Note: the PDK is modified. The flow below ran on IHP SG13G2 with a modified .lib file, in which the cells' delays, pin capacitances and power were randomly rescaled. The results are therefore not those of the original IHP SG13G2. The other PDK files (.lef, .gds, wire RC) are unchanged.

$ cat src/rtl/reg_pipe_if.sv
// reg_pipe_if: upstream/downstream handshake, flush and occupancy bundle for reg_pipe.
// The master modport is the pipeline's environment; the slave modport is the pipeline itself.
interface reg_pipe_if #(
  parameter int WIDTH = 8,
  parameter int DEPTH = 3
);
  localparam int CNT_W = $clog2(DEPTH + 1);

  logic [WIDTH-1:0] in_data;
  logic             in_valid;
  logic             in_ready;
  logic [WIDTH-1:0] out_data;
  logic             out_valid;
  logic             out_ready;
  logic             flush;
  logic [CNT_W-1:0] occupancy;

  modport master (
    output in_data, in_valid, out_ready, flush,
    input  in_ready, out_data, out_valid, occupancy
  );

  modport slave (
    input  in_data, in_valid, out_ready, flush,
    output in_ready, out_data, out_valid, occupancy
  );
endinterface

$ cat src/rtl/reg_pipe.sv
// reg_pipe: DEPTH-stage valid/ready register pipeline with bubble collapsing, flush and occupancy.
// Define REG_PIPE_DATA_RESET_EN to also load RESET_VALUE into the data registers on reset/flush.
module reg_pipe #(
  parameter int               WIDTH       = 8,
  parameter int               DEPTH       = 3,
  parameter logic [WIDTH-1:0] RESET_VALUE = '0
) (
  input logic       clk,
  input logic       reset,
  reg_pipe_if.slave bus
);
  localparam int               CNT_W   = $clog2(DEPTH + 1);
  localparam logic [CNT_W-1:0] CNT_ONE = CNT_W'(1);
`ifdef REG_PIPE_DATA_RESET_EN
  localparam bit DATA_CLR = 1'b1;
`else
  localparam bit DATA_CLR = 1'b0;
`endif

  logic [WIDTH-1:0] data_p [DEPTH];
  logic [DEPTH-1:0] vld_p;
  logic [DEPTH-1:0] adv;
  logic [CNT_W-1:0] occ;
  logic             room;
  logic             clr;
  logic             in_xfer;
  logic             out_xfer;

  // A stage may load when any stage from it to the output is empty, or the output drains.
  always_comb begin
    adv  = '0;
    room = bus.out_ready;
    for (int i = DEPTH - 1; i >= 0; i--) begin
      room   = room | ~vld_p[i];
      adv[i] = room;
    end
  end

  assign clr           = reset | bus.flush;
  assign bus.in_ready  = adv[0] & ~clr;
  assign in_xfer       = bus.in_valid & bus.in_ready;
  assign out_xfer      = vld_p[DEPTH-1] & bus.out_ready;
  assign bus.out_valid = vld_p[DEPTH-1];
  assign bus.out_data  = data_p[DEPTH-1];
  assign bus.occupancy = occ;

  // Control stage: valid bits and occupancy count
  always_ff @(posedge clk) begin
    if (clr) begin
      vld_p <= '0;
      occ   <= '0;
    end else begin
      if (adv[0]) vld_p[0] <= bus.in_valid;
      for (int i = 1; i < DEPTH; i++) begin
        if (adv[i]) vld_p[i] <= vld_p[i-1];
      end
      case ({in_xfer, out_xfer})
        2'b10:   occ <= occ + CNT_ONE;
        2'b01:   occ <= occ - CNT_ONE;
        default: occ <= occ;
      endcase
    end
  end

  // Data stage: a register only captures when a valid word moves into it
  always_ff @(posedge clk) begin
    if (DATA_CLR && clr) begin
      for (int i = 0; i < DEPTH; i++) data_p[i] <= RESET_VALUE;
    end else begin
      if (adv[0] && bus.in_valid) data_p[0] <= bus.in_data;
      for (int i = 1; i < DEPTH; i++) begin
        if (adv[i] && vld_p[i-1]) data_p[i] <= data_p[i-1];
      end
    end
  end

  a_hold_stalled: assert property (@(posedge clk)
    (!clr && bus.out_valid && !bus.out_ready) |=> (bus.out_valid && $stable(bus.out_data)));

endmodule

$ cat src/flat_wrapper.sv
// flat-port wrapper written by rule: the top's interface ports become plain ports
module reg_pipe_flat 
#(
  parameter int               WIDTH       = 8,
  parameter int               DEPTH       = 3,
  parameter logic [WIDTH-1:0] RESET_VALUE = '0
)
  (clk, reset, bus_in_data, bus_in_valid, bus_out_ready, bus_flush, bus_in_ready, bus_out_data, bus_out_valid, bus_occupancy);
  reg_pipe_if #(.WIDTH(WIDTH), .DEPTH(DEPTH)) bus_i ();
  input logic clk;
  input logic reset;
  input wire logic [$bits(bus_i.in_data)-1:0] bus_in_data;
  input wire logic [$bits(bus_i.in_valid)-1:0] bus_in_valid;
  input wire logic [$bits(bus_i.out_ready)-1:0] bus_out_ready;
  input wire logic [$bits(bus_i.flush)-1:0] bus_flush;
  output wire logic [$bits(bus_i.in_ready)-1:0] bus_in_ready;
  output wire logic [$bits(bus_i.out_data)-1:0] bus_out_data;
  output wire logic [$bits(bus_i.out_valid)-1:0] bus_out_valid;
  output wire logic [$bits(bus_i.occupancy)-1:0] bus_occupancy;
  assign bus_i.in_data = bus_in_data;
  assign bus_i.in_valid = bus_in_valid;
  assign bus_i.out_ready = bus_out_ready;
  assign bus_i.flush = bus_flush;
  assign bus_in_ready = bus_i.in_ready;
  assign bus_out_data = bus_i.out_data;
  assign bus_out_valid = bus_i.out_valid;
  assign bus_occupancy = bus_i.occupancy;
  reg_pipe #(.WIDTH(WIDTH), .DEPTH(DEPTH), .RESET_VALUE(RESET_VALUE)) u_core (.clk(clk), .reset(reset), .bus(bus_i));
endmodule
$ cat config.mk
export PLATFORM = ihp-sg13g2
export DESIGN_NAME = reg_pipe_flat
export DESIGN_NICKNAME = d
export VERILOG_FILES = /design/src/rtl/reg_pipe_if.sv /design/src/rtl/reg_pipe.sv /design/src/flat_wrapper.sv
export SDC_FILE = /design/constraint.sdc
export NUM_CORES = 1
export LEC_CHECK = 0
export BUFFER_PORTS_ARGS = -buffer_cell sg13g2_buf_2
export CAP_MARGIN = 20
export CORE_ASPECT_RATIO = 1.25
export CORE_MARGIN = 24
export CORE_UTILIZATION = 25
export CTS_BUF_LIST = sg13g2_buf_4 sg13g2_buf_8 sg13g2_buf_16
export CTS_CLUSTER_DIAMETER = 200
export DETAILED_ROUTE_END_ITERATION = 8
export LIB_FILES = /design/modified/sg13g2_stdcell_typ_1p20V_25C.lib
export PLACE_DENSITY_LB_ADDON = 0.12
export SLEW_MARGIN = 20
export SYNTH_ARGS = -nofsm -noshare
export SYNTH_HDL_FRONTEND = slang
export SYNTH_SLANG_ARGS = --single-unit
$ cat constraint.sdc
create_clock -name clk -period 2.9 [get_ports clk]
set_clock_uncertainty 0.1 [all_clocks]
set_input_delay 0.87 -clock clk [delete_from_list [all_inputs] [get_ports clk]]
set_output_delay 0.87 -clock clk [all_outputs]
set_load 0.1 [all_outputs]
$ cat ihp-sg13g2_excerpts/config.mk
# Excerpt of ihp-sg13g2/config.mk
# A value set with ?= is a default, which the design's own settings replace.
export DONT_USE_CELLS += \
sg13g2_lgcp_1 \
sg13g2_sighold \
sg13g2_slgcp_1 \
sg13g2_dfrbp_2
export MIN_ROUTING_LAYER    ?= Metal2
export MAX_ROUTING_LAYER    ?= Metal5
$ cat ihp-sg13g2_excerpts/tech.lef
# Excerpt of ihp-sg13g2/lef/sg13g2_tech.lef
LAYER Metal2
  TYPE ROUTING ;
  DIRECTION VERTICAL ;
  PITCH 0.48 ;
  WIDTH 0.20 ;
END Metal2
LAYER Metal3
  TYPE ROUTING ;
  DIRECTION HORIZONTAL ;
  PITCH 0.42 ;
  WIDTH 0.20 ;
END Metal3
LAYER Metal4
  TYPE ROUTING ;
  DIRECTION VERTICAL ;
  PITCH 0.48 ;
  WIDTH 0.20 ;
END Metal4
LAYER Metal5
  TYPE ROUTING ;
  DIRECTION HORIZONTAL ;
  PITCH 0.42 ;
  WIDTH 0.20 ;
END Metal5
# Excerpt of ihp-sg13g2/lef/sg13g2_stdcell.lef
SITE CoreSite
  CLASS CORE ;
  SIZE 0.48 BY 3.78 ;
END CoreSite
$ cat ihp-sg13g2_excerpts/setRC.tcl
# Excerpt of ihp-sg13g2/setRC.tcl
# kohm/um and pF/um, for estimates until the routed wires are extracted.
set_layer_rc -layer Metal2 -resistance 2.53519E-03 -capacitance 1.69121E-04
set_layer_rc -layer Metal3 -resistance 1.54329E-03 -capacitance 1.82832E-04
set_layer_rc -layer Metal4 -resistance 6.31424E-04 -capacitance 1.66454E-04
set_layer_rc -layer Metal5 -resistance 6.84051E-04 -capacitance 8.57431E-05
set_wire_rc -signal -resistance 2.07259E-03 -capacitance 1.73072E-04
set_wire_rc -clock -resistance 2.48603E-03 -capacitance 1.44812E-04
$ cat ihp-sg13g2_excerpts/modified/cells.lib
/* modified .lib (not the original values) */
/* Excerpt of the modified library that the flow read. Cells: for some kinds of gate, the type with
   the most instances after synthesis (run 1). Some cells of the worst setup path after layout (run
   1) are included. Delay tables are given for some arcs of that path, cut to the rows and columns
   near its slews and loads. Further tables are examples, with their first few index points only.
   Other cells, attributes and tables are omitted. */
/* /design/modified/sg13g2_stdcell_typ_1p20V_25C.lib (modified) */
library (sg13g2_stdcell_typ_1p20V_25C) {
  delay_model : table_lookup;
  capacitive_load_unit (1,pf);
  leakage_power_unit : "1pW";
  time_unit : "1ns";
  voltage_unit : "1V";
  input_threshold_pct_fall : 50;
  input_threshold_pct_rise : 50;
  nom_voltage : 1.2;
  output_threshold_pct_fall : 50;
  output_threshold_pct_rise : 50;
  slew_lower_threshold_pct_fall : 20;
  slew_lower_threshold_pct_rise : 20;
  slew_upper_threshold_pct_fall : 80;
  slew_upper_threshold_pct_rise : 80;
  power_lut_template (POWER_7x7ds1) {
    variable_1 : input_transition_time;
    variable_2 : total_output_net_capacitance;
  }
  lu_table_template (TIMING_DELAY_7x7ds1) {
    variable_1 : input_net_transition;
    variable_2 : total_output_net_capacitance;
  }
  power_lut_template (passive_POWER_7x1ds1) {
    variable_1 : input_transition_time;
  }
  cell (sg13g2_a21oi_1) {
    area : 9.072;
    cell_leakage_power : 191.177;
    pin (Y) {
      direction : "output";
      function : "!((A1*A2)+B1)";
      timing () {
        related_pin : "A1";
        timing_sense : negative_unate;
        timing_type : combinational;
        cell_rise (TIMING_DELAY_7x7ds1) {
          index_1 ("0.0186, 0.0966");
          index_2 ("0.001, 0.0234");
          values ( \
            "0.0464411, 0.176916", \
            "0.0719213, 0.20905" \
          );
        }
      }
    }
    pin (A1) {
      direction : "input";
      capacitance : 0.00364684;
    }
    pin (A2) {
      direction : "input";
      capacitance : 0.00368988;
    }
    pin (B1) {
      direction : "input";
      capacitance : 0.00348273;
    }
  }
  cell (sg13g2_buf_1) {
    area : 7.2576;
    cell_leakage_power : 194.158;
    pin (X) {
      direction : "output";
      function : "A";
      internal_power () {
        related_pin : "A";
        rise_power (POWER_7x7ds1) {
          index_1 ("0.0186, 0.0966, 0.174");
          index_2 ("0.001, 0.0234, 0.039");
          values ( \
            "0.005943, 0.0063694, 0.00635845", \
            "0.00566077, 0.00601027, 0.00609015", \
            "0.00570028, 0.00595667, 0.00596564" \
          );
        }
      }
    }
    pin (A) {
      direction : "input";
      capacitance : 0.00237656;
    }
  }
  cell (sg13g2_buf_2) {
    area : 9.072;
    pin (X) {
      direction : "output";
      function : "A";
      timing () {
        related_pin : "A";
        timing_sense : positive_unate;
        timing_type : combinational;
        cell_fall (TIMING_DELAY_7x7ds1) {
          index_1 ("0.0186, 0.0966");
          index_2 ("0.001, 0.0468, 0.078, 0.1296");
          values ( \
            "0.0579953, 0.11644, 0.149821, 0.204426", \
            "0.0924623, 0.152142, 0.185603, 0.240175" \
          );
        }
      }
    }
    pin (A) {
      direction : "input";
      capacitance : 0.00275022;
    }
  }
  cell (sg13g2_dfrbpq_1) {
    area : 48.9888;
    cell_leakage_power : 592.199;
    pin (Q) {
      direction : "output";
      function : "IQ";
      timing () {
        related_pin : "CLK";
        timing_sense : non_unate;
        timing_type : rising_edge;
        cell_rise (TIMING_DELAY_7x7ds1) {
          index_1 ("0.0186, 0.0966, 0.174");
          index_2 ("0.001, 0.0234");
          values ( \
            "0.196953, 0.279161", \
            "0.244293, 0.327225", \
            "0.276636, 0.359415" \
          );
        }
      }
    }
    pin (CLK) {
      direction : "input";
      capacitance : 0.00315744;
      internal_power () {
        rise_power (passive_POWER_7x1ds1) {
          index_1 ("0.0186, 0.0966, 0.174");
          values ( \
            "0.0165702, 0.0159907, 0.0160303" \
          );
        }
      }
    }
    pin (D) {
      direction : "input";
      capacitance : 0.00161837;
    }
    pin (RESET_B) {
      direction : "input";
      capacitance : 0.00579879;
    }
    ff (IQ,IQN) {
      clear : "RESET_B'";
      clocked_on : "CLK";
      next_state : "D";
    }
  }
  cell (sg13g2_inv_1) {
    area : 5.4432;
    cell_leakage_power : 120.966;
    pin (Y) {
      direction : "output";
      function : "!(A)";
      timing () {
        related_pin : "A";
        timing_sense : negative_unate;
        timing_type : combinational;
        cell_rise (TIMING_DELAY_7x7ds1) {
          index_1 ("0.0186, 0.0966");
          index_2 ("0.001, 0.0234");
          values ( \
            "0.0207703, 0.0857459", \
            "0.0402317, 0.128653" \
          );
        }
      }
    }
    pin (A) {
      direction : "input";
      capacitance : 0.00349829;
    }
  }
  cell (sg13g2_mux2_1) {
    area : 18.144;
    cell_leakage_power : 458.191;
    pin (X) {
      direction : "output";
      function : "(!S*A0)+(S*A1)";
      timing () {
        related_pin : "A0";
        timing_sense : positive_unate;
        timing_type : combinational;
        cell_rise (TIMING_DELAY_7x7ds1) {
          index_1 ("0.0186, 0.0966");
          index_2 ("0.001, 0.0234");
          values ( \
            "0.104202, 0.197346", \
            "0.151042, 0.244625" \
          );
        }
      }
      internal_power () {
        related_pin : "S";
        rise_power (POWER_7x7ds1) {
          index_1 ("0.0186, 0.0966, 0.174");
          index_2 ("0.001, 0.0234");
          values ( \
            "0.010166, 0.0105923", \
            "0.0100637, 0.0104683", \
            "0.0100287, 0.0103541" \
          );
        }
      }
    }
    pin (A0) {
      direction : "input";
      capacitance : 0.00283616;
    }
    pin (A1) {
      direction : "input";
      capacitance : 0.0029423;
    }
    pin (S) {
      direction : "input";
      capacitance : 0.00515132;
    }
  }
  cell (sg13g2_nand2_1) {
    area : 7.2576;
    cell_leakage_power : 94.2449;
    pin (Y) {
      direction : "output";
      function : "!(A*B)";
    }
    pin (A) {
      direction : "input";
      capacitance : 0.00334768;
    }
    pin (B) {
      direction : "input";
      capacitance : 0.00345462;
    }
  }
  cell (sg13g2_nand2b_2) {
    area : 14.5152;
    pin (Y) {
      direction : "output";
      function : "!(!A_N*B)";
      timing () {
        related_pin : "A_N";
        timing_sense : positive_unate;
        timing_type : combinational;
        cell_fall (TIMING_DELAY_7x7ds1) {
          index_1 ("0.0186, 0.0966");
          index_2 ("0.001, 0.0468");
          values ( \
            "0.0968456, 0.216468", \
            "0.140745, 0.260626" \
          );
        }
      }
    }
    pin (A_N) {
      direction : "input";
      capacitance : 0.00255163;
    }
    pin (B) {
      direction : "input";
      capacitance : 0.00651417;
    }
  }
  cell (sg13g2_nor2b_1) {
    area : 9.072;
    cell_leakage_power : 199.295;
    pin (Y) {
      direction : "output";
      function : "!(A+!B_N)";
      timing () {
        related_pin : "B_N";
        timing_sense : positive_unate;
        timing_type : combinational;
        cell_fall (TIMING_DELAY_7x7ds1) {
          index_1 ("0.0186, 0.0966");
          index_2 ("0.001, 0.0234, 0.039");
          values ( \
            "0.0424287, 0.0813017, 0.106499", \
            "0.0664731, 0.106196, 0.13145" \
          );
        }
      }
    }
    pin (A) {
      direction : "input";
      capacitance : 0.00330353;
    }
    pin (B_N) {
      direction : "input";
      capacitance : 0.0025605;
    }
  }
  cell (sg13g2_o21ai_1) {
    area : 9.072;
    cell_leakage_power : 197.558;
    pin (Y) {
      direction : "output";
      function : "!((A1+A2)*B1)";
      timing () {
        related_pin : "A1";
        timing_sense : negative_unate;
        timing_type : combinational;
        cell_rise (TIMING_DELAY_7x7ds1) {
          index_1 ("0.0186, 0.0966");
          index_2 ("0.001, 0.0234, 0.039");
          values ( \
            "0.0681783, 0.2281, 0.337604", \
            "0.0972553, 0.261153, 0.370945" \
          );
        }
      }
    }
    pin (A1) {
      direction : "input";
      capacitance : 0.00367499;
    }
    pin (A2) {
      direction : "input";
      capacitance : 0.00364125;
    }
    pin (B1) {
      direction : "input";
      capacitance : 0.0034985;
    }
  }
  cell (sg13g2_or2_2) {
    area : 10.8864;
    cell_leakage_power : 300.933;
    pin (X) {
      direction : "output";
      function : "(A+B)";
      timing () {
        related_pin : "A";
        timing_sense : positive_unate;
        timing_type : combinational;
        cell_fall (TIMING_DELAY_7x7ds1) {
          index_1 ("0.0186, 0.0966, 0.174");
          index_2 ("0.001, 0.0468, 0.078");
          values ( \
            "0.0904268, 0.149263, 0.177456", \
            "0.113419, 0.172647, 0.201094", \
            "0.131183, 0.191221, 0.219776" \
          );
        }
      }
    }
    pin (A) {
      direction : "input";
      capacitance : 0.00238241;
    }
    pin (B) {
      direction : "input";
      capacitance : 0.00221512;
    }
  }
  cell (sg13g2_tiehi) {
    area : 7.2576;
    cell_leakage_power : 62.7114;
    pin (L_HI) {
      direction : "output";
      function : "1";
    }
  }
  cell (sg13g2_xnor2_1) {
    area : 14.5152;
    cell_leakage_power : 214.244;
    pin (Y) {
      direction : "output";
      function : "!(A^B)";
      timing () {
        related_pin : "A";
        timing_sense : non_unate;
        timing_type : combinational;
        cell_rise (TIMING_DELAY_7x7ds1) {
          index_1 ("0.0186, 0.0966, 0.174");
          index_2 ("0.001, 0.0234, 0.039");
          values ( \
            "0.0576599, 0.1976, 0.292928", \
            "0.0868541, 0.231698, 0.327412", \
            "0.10499, 0.261149, 0.35769" \
          );
        }
      }
    }
    pin (A) {
      direction : "input";
      capacitance : 0.00657749;
    }
    pin (B) {
      direction : "input";
      capacitance : 0.00595332;
    }
  }
}
(results with the modified .lib)
## After elaboration in Yosys (flattened, before gate mapping)

Memory sizes are Yosys's and may differ from the RTL's.
Cells that the tools add are included.

| storage, ports and cells | value |
|---|---|
| bits in registers | 5 |
| RAM bits | 24 |
| bits of input ports | 13 |
| output and inout port bits | 12 |
| memories | 1 |

| operators by class | value |
|---|---|
| $add $sub $neg | 2 |
| eq/ne operators | 2 |
| bitwise operators | 11 |
| reduce and logical (&&, ||, !) cells | 4 |
| multiplexer cells | 7 |

Memories:

| name | depth | bits a word | read ports | clocked after Yosys merged registers in | wr ports | line | source |
|---|---|---|---|---|---|---|---|
| u_core.data_p | 3 | 8 | 3 | 0 | 3 | reg_pipe.sv:20 | `logic [WIDTH-1:0] data_p [DEPTH];` |

Operators by type and width:

| kind | count |
|---|---|
| 1-bit two-way mux | 6 |
| 1-bit NOT | 4 |
| 1-bit bitwise OR | 4 |
| 2-bit one-hot mux with 2 select lines | 1 |
| 1-bit bitwise AND | 3 |
| 1-bit logical AND | 3 |
| 2-bit by 1-bit adder with 2-bit output (second input constant) | 1 |
| 2-bit by 1-bit == test with 1-bit output (second input constant) | 1 |
| 2-bit == test (second input constant) | 1 |
| 2-bit nonzero test | 1 |
| 2-bit by 1-bit subtractor with 2-bit output (second input constant) | 1 |

## Depth between registers and ports, before layout

Gate-level depths: netlist (run 1).

| logic depth | value |
|---|---|
| depth after elaboration | 8 |
| gate-level depth with buffers | 5 |
| depth with buffers taken out | 4 |

## Worst setup path before layout (run 1)

Ideal clock, no wire load.

| timing | value |
|---|---|
| path type | input-to-output |
| from | in bus_out_ready |
| to | out bus_in_ready |
| required time | 1.930 ns |
| setup slack | 0.399 ns |
| cell stages on the path | 3 |
| arrival time | 1.531 ns |
| path buffers | 0 |
| cells stage by stage | nand2b_2 -> or2_2 -> nor2b_1 |

| on the way | value |
|---|---|
| cells in the longest elaborated chain, start to end | 4 |

RTL lines:

| element | line | source |
|---|---|---|
| from (decl) | flat_wrapper.sv:14 | `input wire logic [$bits(bus_i.out_ready)-1:0] bus_out_ready;` |
| 1-bit bitwise OR (3 in series) | reg_pipe.sv:34 | `room = room \| ~vld_p[i];` |
| 1-bit bitwise AND | reg_pipe.sv:40 | `assign bus.in_ready = adv[0] & ~clr;` |
| to (decl) | flat_wrapper.sv:16 | `output wire logic [$bits(bus_i.in_ready)-1:0] bus_in_ready;` |

Every way passes these cells.

## Final worst setup path (run 1)

Same ends and word-level chain as after synthesis.

## Use of the excerpt's cells after synthesis (run 1)

Cells by type:

| library cell | count | total area (um^2) |
|---|---|---|
| dfrbpq_1 | 29 | 1,420.7 |
| mux2_1 | 17 | 308.4 |
| buf_1 | 9 | 65.3 |
| inv_1 | 4 | 21.8 |
| a21oi_1 | 3 | 27.2 |
| nand2_1 | 3 | 21.8 |
| xnor2_1 | 2 | 29.0 |
| or2_2 | 2 | 21.8 |
| nor2b_1 | 2 | 18.1 |
| o21ai_1 | 2 | 18.1 |
| nand2b_2 | 1 | 14.5 |
| tiehi | 1 | 7.3 |
| other types (6) | 15 | 241.3 |
| all cells | 90 | 2,215.4 |

## Slew, load and delay along the final worst setup path (run 1)

With extracted wires. A load is pins plus wire; the timer also models wire resistance, so a delay can differ from the table's value at that load.

| start of the path | value |
|---|---|
| path type | input-to-output |
| arrival at the input port | 0.8700 ns |

Arc by arc:

| library cell | arc | edge in and out | input wire delay (ns) | slew at the input (ns) | load capacitance (pF) | cell delay (ns) | arrival at the output (ns) |
|---|---|---|---|---|---|---|---|
| buf_2 | A -> X | fall -> fall | 0.0001 | 0.0001 | 0.0080 | 0.0587 | 0.9288 |
| nand2b_2 | A_N -> Y | fall -> fall | 0.0001 | 0.0234 | 0.0252 | 0.1626 | 1.0915 |
| or2_2 | A -> X | fall -> fall | 0.0002 | 0.1126 | 0.0089 | 0.1273 | 1.2190 |
| nor2b_1 | B_N -> Y | fall -> fall | 0.0001 | 0.0313 | 0.0034 | 0.0505 | 1.2697 |
| buf_2 | A -> X | fall -> fall | 0.0000 | 0.0243 | 0.1032 | 0.1778 | 1.4474 |

| at the end point | value |
|---|---|
| arrival time | 1.4493 ns |
| required time | 1.9300 ns |
| setup slack | 0.4807 ns |

(results with the modified .lib)
==> results of run 1 <==
## cell families (layout without fill, tap and decap cells)
| kind of cell | after synthesis | in the layout | synth area share (%) |
|---|---|---|---|
| AND/OR/NAND/NOR | 14 | 14 | 6.06 |
| other | 1 | 29 | 0.328 |
| multiplexers | 25 | 25 | 21.1 |
| buffers and inverters | 14 | 42 | 5.00 |
| flip-flops | 29 | 29 | 64.1 |
| AO/OA/AOI/OAI | 5 | 5 | 2.05 |
| XOR/XNOR | 2 | 2 | 1.31 |
## routing by layer
| layer | track usage (%) | vias up | part of all wire (%) |
|---|---|---|---|
| Metal5 | 0 | - | 0 |
| Metal3 | 4.28 | 0 | 46 |
| Metal4 | 0 | 0 | 0 |
| Metal2 | 6.41 | 278 | 54 |
| Metal1 | - | 400 | - |
## where the power goes
group	total, W	switching (W)	internal (W)
logic	0.000240	0.000168	0.0000726
clock network	0.000224	0.000102	0.000121
registers	0.000978	0.0000234	0.000954
total	0.00144	0.000293	0.00115
## sequential cells by signal, summed over array words and instances (netlist names)
register,cells
u_core.data_p,24
u_core.bus.occupancy,2
u_core.vld_p,3
## metrics by stage
stage	utilization (%)	cells	setup slack, ns
detailed placement	29.9	134	0.481
global placement	29.9	134	0.497
floorplan	-	118	0.399
CTS	31.6	146	0.481
global route	31.6	146	0.457
finish	31.6	146	0.481
## synth_stat cells (all sizes together)
cell type | number | area, sq um
a21oi | 3 | 27.2
nand2 | 5 | 43.5
or3 | 1 | 12.7
nand2b | 1 | 14.5
inv | 4 | 21.8
o21ai | 2 | 18.1
dfrbpq | 29 | 1420
tiehi | 1 | 7.26
mux2 | 25 | 468
or2 | 3 | 30.8
nor2 | 2 | 14.5
xnor2 | 2 | 29.0
nor2b | 2 | 18.1
buf | 10 | 88.9
## layout make-up
cell class / instances / area share [%]
clock buffers: 9 / 4.82
repair buffers: 26 / 8.57
flip-flops and latches: 29 / 52.4
tie cells: 29 / 7.77
inverters: 4 / 0.804
multi-input cells: 46 / 25.0
clock inverters: 3 / 0.603
## final timing paths
kind	endpoint	startpoint	cells past startpoint	slack, ns
max reg2reg	u_core.data_p[0][0]	u_core.vld_p[2]	4	1.61
min reg2reg	u_core.vld_p[1]	u_core.vld_p[0]	2	0.30
min	u_core.vld_p[1]	u_core.vld_p[0]	2	0.30
max	bus_in_ready	bus_out_ready	5	0.48
## worst max-delay path: cells and delay by family
| family | cells | cell delay (ns) |
|---|---|---|
| and+or+nand+nor | 3 | 0.34 |
| buffers and inverters | 2 | 0.24 |
==> results by stage, run 1 <==
Worst hold path:
- The worst hold path belongs to the class flip-flop to flip-flop.

Pwr:
- The total power is 0.00144 W.
- For this design the ratio of total power to cell area is 532 nW/um^2.
- Summed over all cells, the static leakage comes to between 400 and 500 nW.
- Across the VDD grid, the largest voltage drop is 1.63 mV.

Floorplan:
- The floorplan step defined a core boundary enclosing 8570 sq um.
- During tapcell insertion the tool placed 0 well taps.
- The full die area is 20300 sq um.
- The die height is ~150 um.
- 25 I/O pins were placed.
- The die is between 100 and 150 um wide.
- The initial utilization of the core area, before any placement, comes to 25.8%.
- Row generation in the floorplan step produced 27 rows.

Layout:
- The antenna diode count is 0.
- After the last flow step, the layout net total stands at 158.
- The filler cells instantiated in the layout total about 570.
- The area of all placed cells without fillers is 2710 sq um.
- The post-route netlist has 31.5% of its cells at a drive strength greater than 1.
- The multi-input gate area in the final layout is ~680 sq um.
- Leaving out fill and tap cells, the most frequent cells in the layout are 29 x dfrbpq_1, 29 x tiehi, 24 x buf_2.
- Registers take 1420 sq um.
- The area growth from synthesis to layout is 22.3%.

Synthesis:
- For this run, the number of Yosys warnings is 2.
- The synthesized netlist occupies a cell area of ~2200 sq um.
- Counting flops and latches in the post-synthesis netlist gives 29.
- After synthesis, the mean cell area works out to 24.6 sq um.
- The sequential area share after synthesis is approximately 64%.
- The synthesized netlist contains 18 unique library cells.
- The synthesized netlist cell count is 90.

STA:
- Setup violations remaining at the end of the flow were counted as 0.
- The worst slew margin relative to its limit is 90.2%.
- The number of hold violations in the final report is 0.
- Timing would allow up to slightly above 400 MHz.
- The sum of negative setup slack is 0 ns.
- The part of the cycle the worst path needs is 83.4%.
- The count of final max-slew check failures is 0.
- Setup repair after global routing left no endpoint under its margin.
- The worst path needs 2.42 ns of the cycle, external delays included.
- The max-fanout violation count was 0.
- The slew at the pin closest to its max-slew limit is 0.245 ns.
- The worst hold slack after final layout is between 0.2 and 0.3 ns.

Clock tree:
- The clock root buffer master is buf_4.
- The CTS tree is done.
- Clock latency on the worst-skew pair, taken at its later pin, is 0.21 ns.
- Post-CTS repair changed the size of 0 cells.
- The H-tree depth reported by CTS is 3.
- In this run, CTS created clock tree buffers numbering 9.
- Hold repair after CTS inserted 0 buffers.
- The number of buffers added for setup after CTS is 0.
- CTS saw 29 sinks.
- The worst-case clock buffer depth is 2.
- The register clock-pin slew on the reported worst setup and hold paths is 0.03 ns.

Routing:
- The wire length on Metal4 is 0 um.
- Once detail routing completed, the nets flagged for antenna violations numbered 0.
- The Metal3 wirelength from detailed routing is 1.57 mm.
- The total wire length is 3.41 mm.
- The average wire length per cell after detail routing is 23.3 um.
- The total routed wire length on the Metal2 layer is approximately 1.8 mm.
- For this block, the via count after detailed routing is 678.
- The via-per-instance ratio is 4.64.
- In the routed design, unresolved DRC markers number 0.
- The number of design-rule violations left by the first detailed-router iteration is 12.
- The pre-antenna-repair detailed-routing pass consisted of 4 iterations.

Place:
- The wire-length estimate of the detail-placed layout is 2.54 mm.
- Routability-driven placement finished with a final weighted congestion of between 0.4 and 0.5.
- The area after detailed placement is between 2000 and 3000 sq um.
- The count of buffers added on input and output ports is 24.

Setup path:
- The slowest cell on the critical path is buf_2.
- STA classifies the critical path startpoint as an input port.
- The cell that appears most often on the critical path is buf_2.
- Along the worst path, the maximum fanout reaches 5.
- The longest individual stage delay on the worst path is 0.18 ns.
- The signal on the critical path passes through buf_2, nand2b_2, or2_2, nor2b_1, buf_2.
- For the worst setup path, the data required time is 1.93 ns.
- STA puts the critical path data arrival time at 1.45 ns.
- The critical path is of the input port to primary output type.
- STA classifies the critical path endpoint as a primary output.

Global routing:
- The number of antenna violations at the first check in global routing came to 0.
- The pin count of the biggest net entering global routing is 9.
- The via count of the first global-routing pass was about 760.
- The wire length of the first global-routing pass is 5.12 mm.
- After global routing the overflow that remains totals 0.
- The combined global-route utilization of all metal layers is 2.61%.

Status:
- The flow ran to the end, and the final reports show no timing, DRC or antenna violations.

Flow run:
- The number of maximum-capacitance violations is 0.
No activity file was read; power rests on OpenSTA's default activity.
==> run 2, diff against run 1 <==
==> constraint.sdc (replaced) <==
create_clock -name clk -period 2 [get_ports clk]
set_clock_uncertainty 0.1 [all_clocks]
set_input_delay 0.6 -clock clk [delete_from_list [all_inputs] [get_ports clk]]
set_output_delay 0.6 -clock clk [all_outputs]
set_load 0.1 [all_outputs]
(results with the modified .lib)
==> run 2 against run 1 <==
Effect of this change:
- wire length decreased by 1.4%
- clock power grew 46%
- combinational power grew 45%
- sequential cell count is the same
- hold slack got worse by 0.0094 ns
- sequential power rose by 45%
- die area is the same
- clock-buffer cell count did not move
- total power up 45%
- highest routed layer is now Metal4
- first-iteration DRC count is 25% higher
==> results by stage, run 2 (synthesis gave the netlist of run 1 again) <==
Place:
- The number of buffers added on ports is 24 (unchanged).
- The worst slack at placement came to 0.128 ns (-0.353 ns).
- The placer's final routability congestion estimate is 0.498 (+1.0%).
- The area after detailed placement is 2560 sq um (unchanged).
- The detailed placer's ending HPWL came to 2.53 mm (-0.39%).

STA:
- The part of the cycle the worst path needs is 93.3%.
- The number of hold violations in the final report is 0 (unchanged).
- Setup repair after global routing left no endpoint under its margin.
- The shortest clock period the worst path allows after layout is 1.87 ns.
- The worst slew margin relative to its limit came to 90.3% (about the same).
- The sum of negative setup slack is 0 ns (unchanged).
- The count of final max-slew check failures is 0 (unchanged).
- The final critical-path setup slack is 0.134 ns (-0.346 ns).
- The slew at the pin closest to its max-slew limit came to 0.243 ns (-0.00188 ns).
- The final setup violation count was 0 (unchanged).
- Based on the critical path, the design can be clocked at up to 536 MHz.
- The max-fanout violation count is 0 (unchanged).

Routing:
- The wire length on Metal4 was 34 um (+34 um).
- The number of remaining DRC errors is 0 (unchanged).
- The Metal3 wirelength from detailed routing came to 1.51 mm (-3.8%).
- The number of vias in the routed layout is 684 (+0.88%).
- The number of design-rule violations left by the first detailed-router iteration was 15 (+3).
- The total routed wire length on the Metal2 layer is 1.82 mm (-1.2%).
- The total wire length came to 3.36 mm (-1.4%).
- The antenna violation net count after detailed routing came to 0 (unchanged).
- The total iterations of the first detailed-routing run is 4 (unchanged).
- The average wire length per cell after detail routing is 23.0 um (-1.4%).
- The via-per-instance ratio is 4.68 (+0.88%).

Layout:
- The register ranked first by flip-flop count is u_core.data_p.
- The area occupied by registers is 1420 sq um (unchanged).
- The count of filler cells inserted in the layout came to 576 (+0.88%).
- The utilization of the core after routing is 31.6% (unchanged).
- The top cell types in the final layout, fill and taps aside, are 29 x dfrbpq_1, 29 x tiehi, 24 x buf_2.
- The number of nets in the layout is 158 (unchanged).
- The area growth from synthesis to layout was 22.3% (unchanged).
- The area of all placed cells without fillers is 2710 sq um (unchanged).
- The number of flip-flops in the largest register is 24 (unchanged).
- The share of final-layout standard cells stronger than drive strength 1 is 31.5% (unchanged).
- The antenna diode count is 0 (unchanged).
- The multi-input gate area in the final layout is 677 sq um (unchanged).

Pwr:
- The power per cell area is 773 nW/um^2 (+45%).
- The leakage power is 420 nW (-0.10%).
- The total power is 0.00209 W (+45%).
- The worst IR drop on VDD came to 5.06 mV (+210%).

Setup path:
- The critical path is of the input port to primary output type.
- The worst-path maximum fanout is 5 (unchanged).
- The cell that appears most often on the critical path is buf_2.
- The longest individual stage delay on the worst path is 0.18 ns (about the same).
- The data required time at the worst endpoint came to 1.30 ns (-0.63 ns).
- Walking the worst path, the cells encountered are buf_2, nand2b_2, or2_2, nor2b_1, buf_2.
- The kind of capture point of the worst setup path is a primary output.
- The slowest cell on the critical path is buf_2.
- The number of buffers and inverters on the critical path is 2 (unchanged).
- The worst setup path is launched from an input port.
- In this design, the largest share of critical-path delay is due to simple AND/OR/NAND/NOR gates.
- The critical path data arrival time came to 1.17 ns (-0.28 ns).

Clock tree:
- Clock tree synthesis selected as its root buffer the cell buf_4.
- TritonCTS built the clock tree.
- The number of buffers inserted for hold repair after clock tree synthesis is 0 (unchanged).
- The H-tree depth reported by CTS was 3 (unchanged).
- The number of sinks on the clock net is 29 (unchanged).
- The number of buffers added for setup after CTS is 0 (unchanged).
- The clock insertion delay at the later pin of the skew report is 0.21 ns (about the same).
- The register clock-pin slew on the reported worst setup and hold paths came to 0.04 ns (about the same).
- The worst-case clock buffer depth is 2 (unchanged).
- The number of CTS-inserted buffers came to 9 (unchanged).
- The number of instances resized during post-cts repair is 0 (unchanged).

Floorplan:
- The number of rows in the core area is 27 (unchanged).
- The core area was 8570 sq um (unchanged).
- The die height is 153 um (unchanged).
- The full die area is 20300 sq um (unchanged).
- The I/O pin count is 25 (unchanged).
- The initial core utilization came to 25.8% (unchanged).
- The horizontal extent of the die came to 132 um (unchanged).
- The tapcell count came to 0 (unchanged).

Worst hold path:
- The tightest min-delay check is of the flip-flop to flip-flop type.

Global routing:
- The wire length of the first global-routing pass is 5.12 mm (unchanged).
- The via count of the first global-routing pass is 778 (+2.2%).
- The pin count of the biggest net entering global routing came to 9 (unchanged).
- The global route total overflow is 0 (unchanged).
- The combined global-route utilization of all metal layers is 2.57% (-0.044 points).
- The number of antenna violations at the first check in global routing is 0 (unchanged).

Flow run:
- The number of maximum-capacitance violations is 0 (unchanged).

Status:
- The flow ran to the end, and the final reports show no timing, DRC or antenna violations.
## run 2: cell counts in the layout (fill, tap and decap cells not counted)
Identical to the previous run, type by type.
## run 2: through the flow
step                      std cells  hold slack, ns
after detailed placement        134           0.277
after global placement          134           0.278
after floorplan                 118           0.260
final                           146           0.288
after CTS                       146           0.292
after global routing            146           0.311
## run 2: final timing paths
check | to | startpoint | slack, ns | depth (start not counted)
max | bus_in_ready | bus_out_ready | 0.13 | 5
min | u_core.vld_p[1] | u_core.vld_p[0] | 0.29 | 2
max reg2reg | u_core.data_p[0][6] | u_core.vld_p[2] | 0.74 | 4
min reg2reg | u_core.vld_p[1] | u_core.vld_p[0] | 0.29 | 2
## run 2: layer usage
layer   share of wire (%)  global-route usage, %  vias to the layer above
Metal1                  -                      -                      399
Metal2                 54                   6.41                      283
Metal3                 45                   4.12                        2
Metal4                1.0                      0                        0
Metal5                  0                      0                        -
## run 2: power by group
part	internal, W	switching (W)
Combinational	0.000105	0.000243
Clock	0.000176	0.000150
Sequential	0.00138	0.0000349
## run 2: cell type report
type / instances / area share (%)
clock buffer: 9 / 4.82
clock inverter: 3 / 0.603
inverter: 4 / 0.804
multi-input combinational: 46 / 25.0
sequential: 29 / 52.4
tie: 29 / 7.77
timing repair buffer: 26 / 8.57
## run 2: worst register-to-register path, stage by stage, from the launching register on
cell	delay (ns)
dfrbpq_1	0.26
nand2b_2	0.12
o21ai_1	0.14
buf_1	0.19
mux2_2	0.29
==> run 3, diff against run 2 <==
--- a/config.mk
+++ b/config.mk
@@ -13,6 +13,7 @@
 export CTS_BUF_LIST = sg13g2_buf_4 sg13g2_buf_8 sg13g2_buf_16
 export CTS_CLUSTER_DIAMETER = 200
 export DETAILED_ROUTE_END_ITERATION = 8
+export GPL_ROUTABILITY_DRIVEN = 0
 export LIB_FILES = /design/modified/sg13g2_stdcell_typ_1p20V_25C.lib
 export PLACE_DENSITY_LB_ADDON = 0.12
 export SLEW_MARGIN = 20
==> constraint.sdc (replaced) <==
create_clock -name clk -period 2.3 [get_ports clk]
set_clock_uncertainty 0.1 [all_clocks]
set_input_delay 0.69 -clock clk [delete_from_list [all_inputs] [get_ports clk]]
set_output_delay 0.69 -clock clk [all_outputs]
set_load 0.1 [all_outputs]
(results with the modified .lib)
==> run 3 against run 2 <==
Effect of this change:
- die area did not move
- largest cell class unchanged
- non-clock buffer count is the same
- largest power group unchanged
- sequential power down 13%
- highest routed layer is now Metal3
- sequential cell count is the same
- critical path depth did not move
- via count is 2.2% lower
==> results by stage, run 3 (synthesis gave the netlist of run 1 again) <==
Setup path:
- The worst setup path is of the input port to primary output kind.
- The startpoint identified for the worst register-to-register timing path is u_core.vld_p[2].
- The slack of the worst reg-to-reg path is 1.05 ns (+0.31 ns).
- The longest individual stage delay on the worst path is 0.18 ns (about the same).
- The worst setup path is captured at a primary output.
- The startpoint class of the critical path is an input port.
- The critical path goes through buf_2, nand2b_2, or2_2, nor2b_1, buf_2.
- The largest delay contributor family on the critical path is simple AND/OR/NAND/NOR gates.
- The worst-path maximum fanout came to 5 (unchanged).
- The logic depth of the worst register-to-register path was 4 (unchanged).
- In this design, the critical path's most frequently occurring cell is buf_2.
- The instance count on the critical path was 5 (unchanged).
- The data required time at the worst endpoint was 1.51 ns (+0.21 ns).
- The number of buffers and inverters on the critical path is 2 (unchanged).
- The critical path data arrival time is 1.26 ns (+0.09 ns).
- The slowest cell on the critical path is buf_2.
- The endpoint identified for the worst register-to-register timing path is u_core.data_p[0][3].

Pwr:
- The fraction of power spent switching nets was 20.6% (+0.14 points).
- The power per cell area is 673 nW/um^2 (-13%).
- The proportion of power drawn by combinational gates was 16.6% (about the same).
- The total power is 0.00182 W (-13%).
- The proportion of power drawn by the clock network is 15.7% (about the same).
- The leakage power was 419 nW (-0.30%).
- The sequential group share of total power is 67.6% (-0.2 points).
- The reported net switching power is 0.000375 W (-12%).
- The cell-internal power is 0.00145 W (-13%).
- The worst IR drop on VDD was 2.48 mV (-51%).

Clock tree:
- The number of sinks on the clock net is 29 (unchanged).
- The H-tree depth reported by CTS is 3 (unchanged).
- The number of instances resized during post-cts repair was 0 (unchanged).
- The register clock-pin slew on the reported worst setup and hold paths is 0.04 ns (about the same).
- The number of buffers added for setup after CTS is 0 (unchanged).
- The clock insertion delay at the later pin of the skew report came to 0.21 ns (about the same).
- TritonCTS built the clock tree.
- The number of CTS-inserted buffers is 9 (unchanged).
- The worst-case clock buffer depth came to 2 (unchanged).
- The number of buffers inserted for hold repair after clock tree synthesis came to 0 (unchanged).
- The clock root buffer master is buf_4.

Layout:
- The multi-input gate area in the final layout is 677 sq um (unchanged).
- The number of nets in the layout is 158 (unchanged).
- The share of final-layout standard cells stronger than drive strength 1 is 31.5% (unchanged).
- The area growth from synthesis to layout is 22.3% (unchanged).
- The number of flip-flops in the largest register is 24 (unchanged).
- The count of filler cells inserted in the layout is 578 (+0.35%).
- More flip-flops sit in one register than any other, and that register is u_core.data_p.
- In the layout the commonest cells are 29 x dfrbpq_1, 29 x tiehi, 24 x buf_2.
- The area occupied by registers came to 1420 sq um (unchanged).
- The utilization of the core after routing was 31.6% (unchanged).
- The antenna diode count is 0 (unchanged).

Worst hold path:
- The worst hold path cell count is 2 (unchanged).
- The endpoint of the worst hold path is u_core.vld_p[1].
- The path type of the worst min-delay path is flip-flop to flip-flop.
- The startpoint identified for the worst hold timing path is u_core.vld_p[0].

Status:
- The flow ran to the end, and the final reports show no timing, DRC or antenna violations.

Global routing:
- The global route total overflow came to 0 (unchanged).
- The pin count of the biggest net entering global routing is 9 (unchanged).
- The via count of the first global-routing pass is 762 (-2.1%).
- The wire length of the first global-routing pass is 5.13 mm (+0.27%).
- The number of antenna violations at the first check in global routing is 0 (unchanged).
- The combined global-route utilization of all metal layers is 2.61% (+0.044 points).

Floorplan:
- The tapcell count is 0 (unchanged).
- The initial core utilization was 25.8% (unchanged).
- The full die area was 20300 sq um (unchanged).
- The core area was 8570 sq um (unchanged).
- The horizontal extent of the die is 132 um (unchanged).
- The I/O pin count was 25 (unchanged).
- The die height came to 153 um (unchanged).
- The number of rows in the core area was 27 (unchanged).

STA:
- The count of final max-slew check failures is 0 (unchanged).
- The worst slew margin relative to its limit came to 90.4% (+0.11 points).
- The final setup violation count is 0 (unchanged).
- The slew at the pin closest to its max-slew limit came to 0.240 ns (-0.00288 ns).
- The final critical-path setup slack is 0.252 ns (+0.118 ns).
- Subtracting the final worst setup slack from the clock period gives 2.05 ns.
- Setup repair after global routing left no endpoint under its margin.
- The sum of negative setup slack is 0 ns (unchanged).
- The peak clock frequency supported by timing is slightly below 500 MHz.
- Dividing the final minimum period by the clock period gives 89.0%.
- The max-fanout violation count is 0 (unchanged).
- The number of hold violations in the final report is 0 (unchanged).

Routing:
- The number of design-rule violations left by the first detailed-router iteration is 2 (-13).
- The antenna violation net count after detailed routing is 0 (unchanged).
- The total routed wire length on the Metal2 layer is 1.77 mm (-2.9%).
- The via-per-instance ratio came to 4.58 (-2.2%).
- The wire length on Metal4 is 0 um (-100%).
- The total iterations of the first detailed-routing run is 2 (-2).
- The average wire length per cell after detail routing is 23.0 um (+0.15%).
- The Metal3 wirelength from detailed routing is 1.60 mm (+6.1%).
- The total wire length is 3.37 mm (+0.15%).
- The number of vias in the routed layout is 669 (-2.2%).
- The number of remaining DRC errors is 0 (unchanged).

Flow run:
- The number of maximum-capacitance violations was 0 (unchanged).

Place:
- The number of buffers added on ports is 24 (unchanged).
- The worst slack at placement is 0.243 ns (+0.114 ns).
- The detailed placer's ending HPWL is 2.55 mm (+0.63%).
[run 3: worst max-delay path by stage]
stage,from,end,slack (ns)
after floorplan,bus_out_ready,bus_in_ready,0.16
after global placement,bus_out_ready,bus_in_ready,0.26
after detailed placement,bus_out_ready,bus_in_ready,0.24
after CTS,bus_out_ready,bus_in_ready,0.24
after global routing,bus_out_ready,bus_in_ready,0.22
final,bus_out_ready,bus_in_ready,0.25
[run 3: layout make-up]
| type | instances | area share (%) |
|---|---|---|
| timing repair buffer | 26 | 8.57 |
| clock buffer | 9 | 4.82 |
| sequential | 29 | 52.4 |
| multi-input combinational | 46 | 25.0 |
| tie | 29 | 7.77 |
| clock inverter | 3 | 0.603 |
| inverter | 4 | 0.804 |
[run 3: power groups by stage]
stage,logic [W],clock network (W),registers [W]
2_1_floorplan,0.000268,0,0.00124
3_5_place_dp,0.000307,0,0.00125
6_report,0.000303,0.000287,0.00123
5_1_grt,0.000317,0.000325,0.00124
3_3_place_gp,0.000306,0,0.00124
4_1_cts,0.000308,0.000301,0.00124
[run 3: metal layers]
layer	global-route usage, %	up-vias	share of wire (%)
Metal5	0	-	0
Metal1	-	403	-
Metal4	0	0	0
Metal2	6.13	266	52
Metal3	4.49	0	48
[run 3: worst min-delay path: cells and delay by family (launching register included)]
kind	cells	cell delay, ns
DFF	1	0.25
AOI/OAI and AO/OA	1	0.05
buffers and inverters	1	0.05
[run 3: per-stage QoR]
step / cells / area, sq um / hold WS (ns)
2_1_floorplan: 118 / 2420 / 0.260
3_3_place_gp: 134 / 2560 / 0.280
3_5_place_dp: 134 / 2560 / 0.287
4_1_cts: 146 / 2710 / 0.301
5_1_grt: 146 / 2710 / 0.323
6_report: 146 / 2710 / 0.299
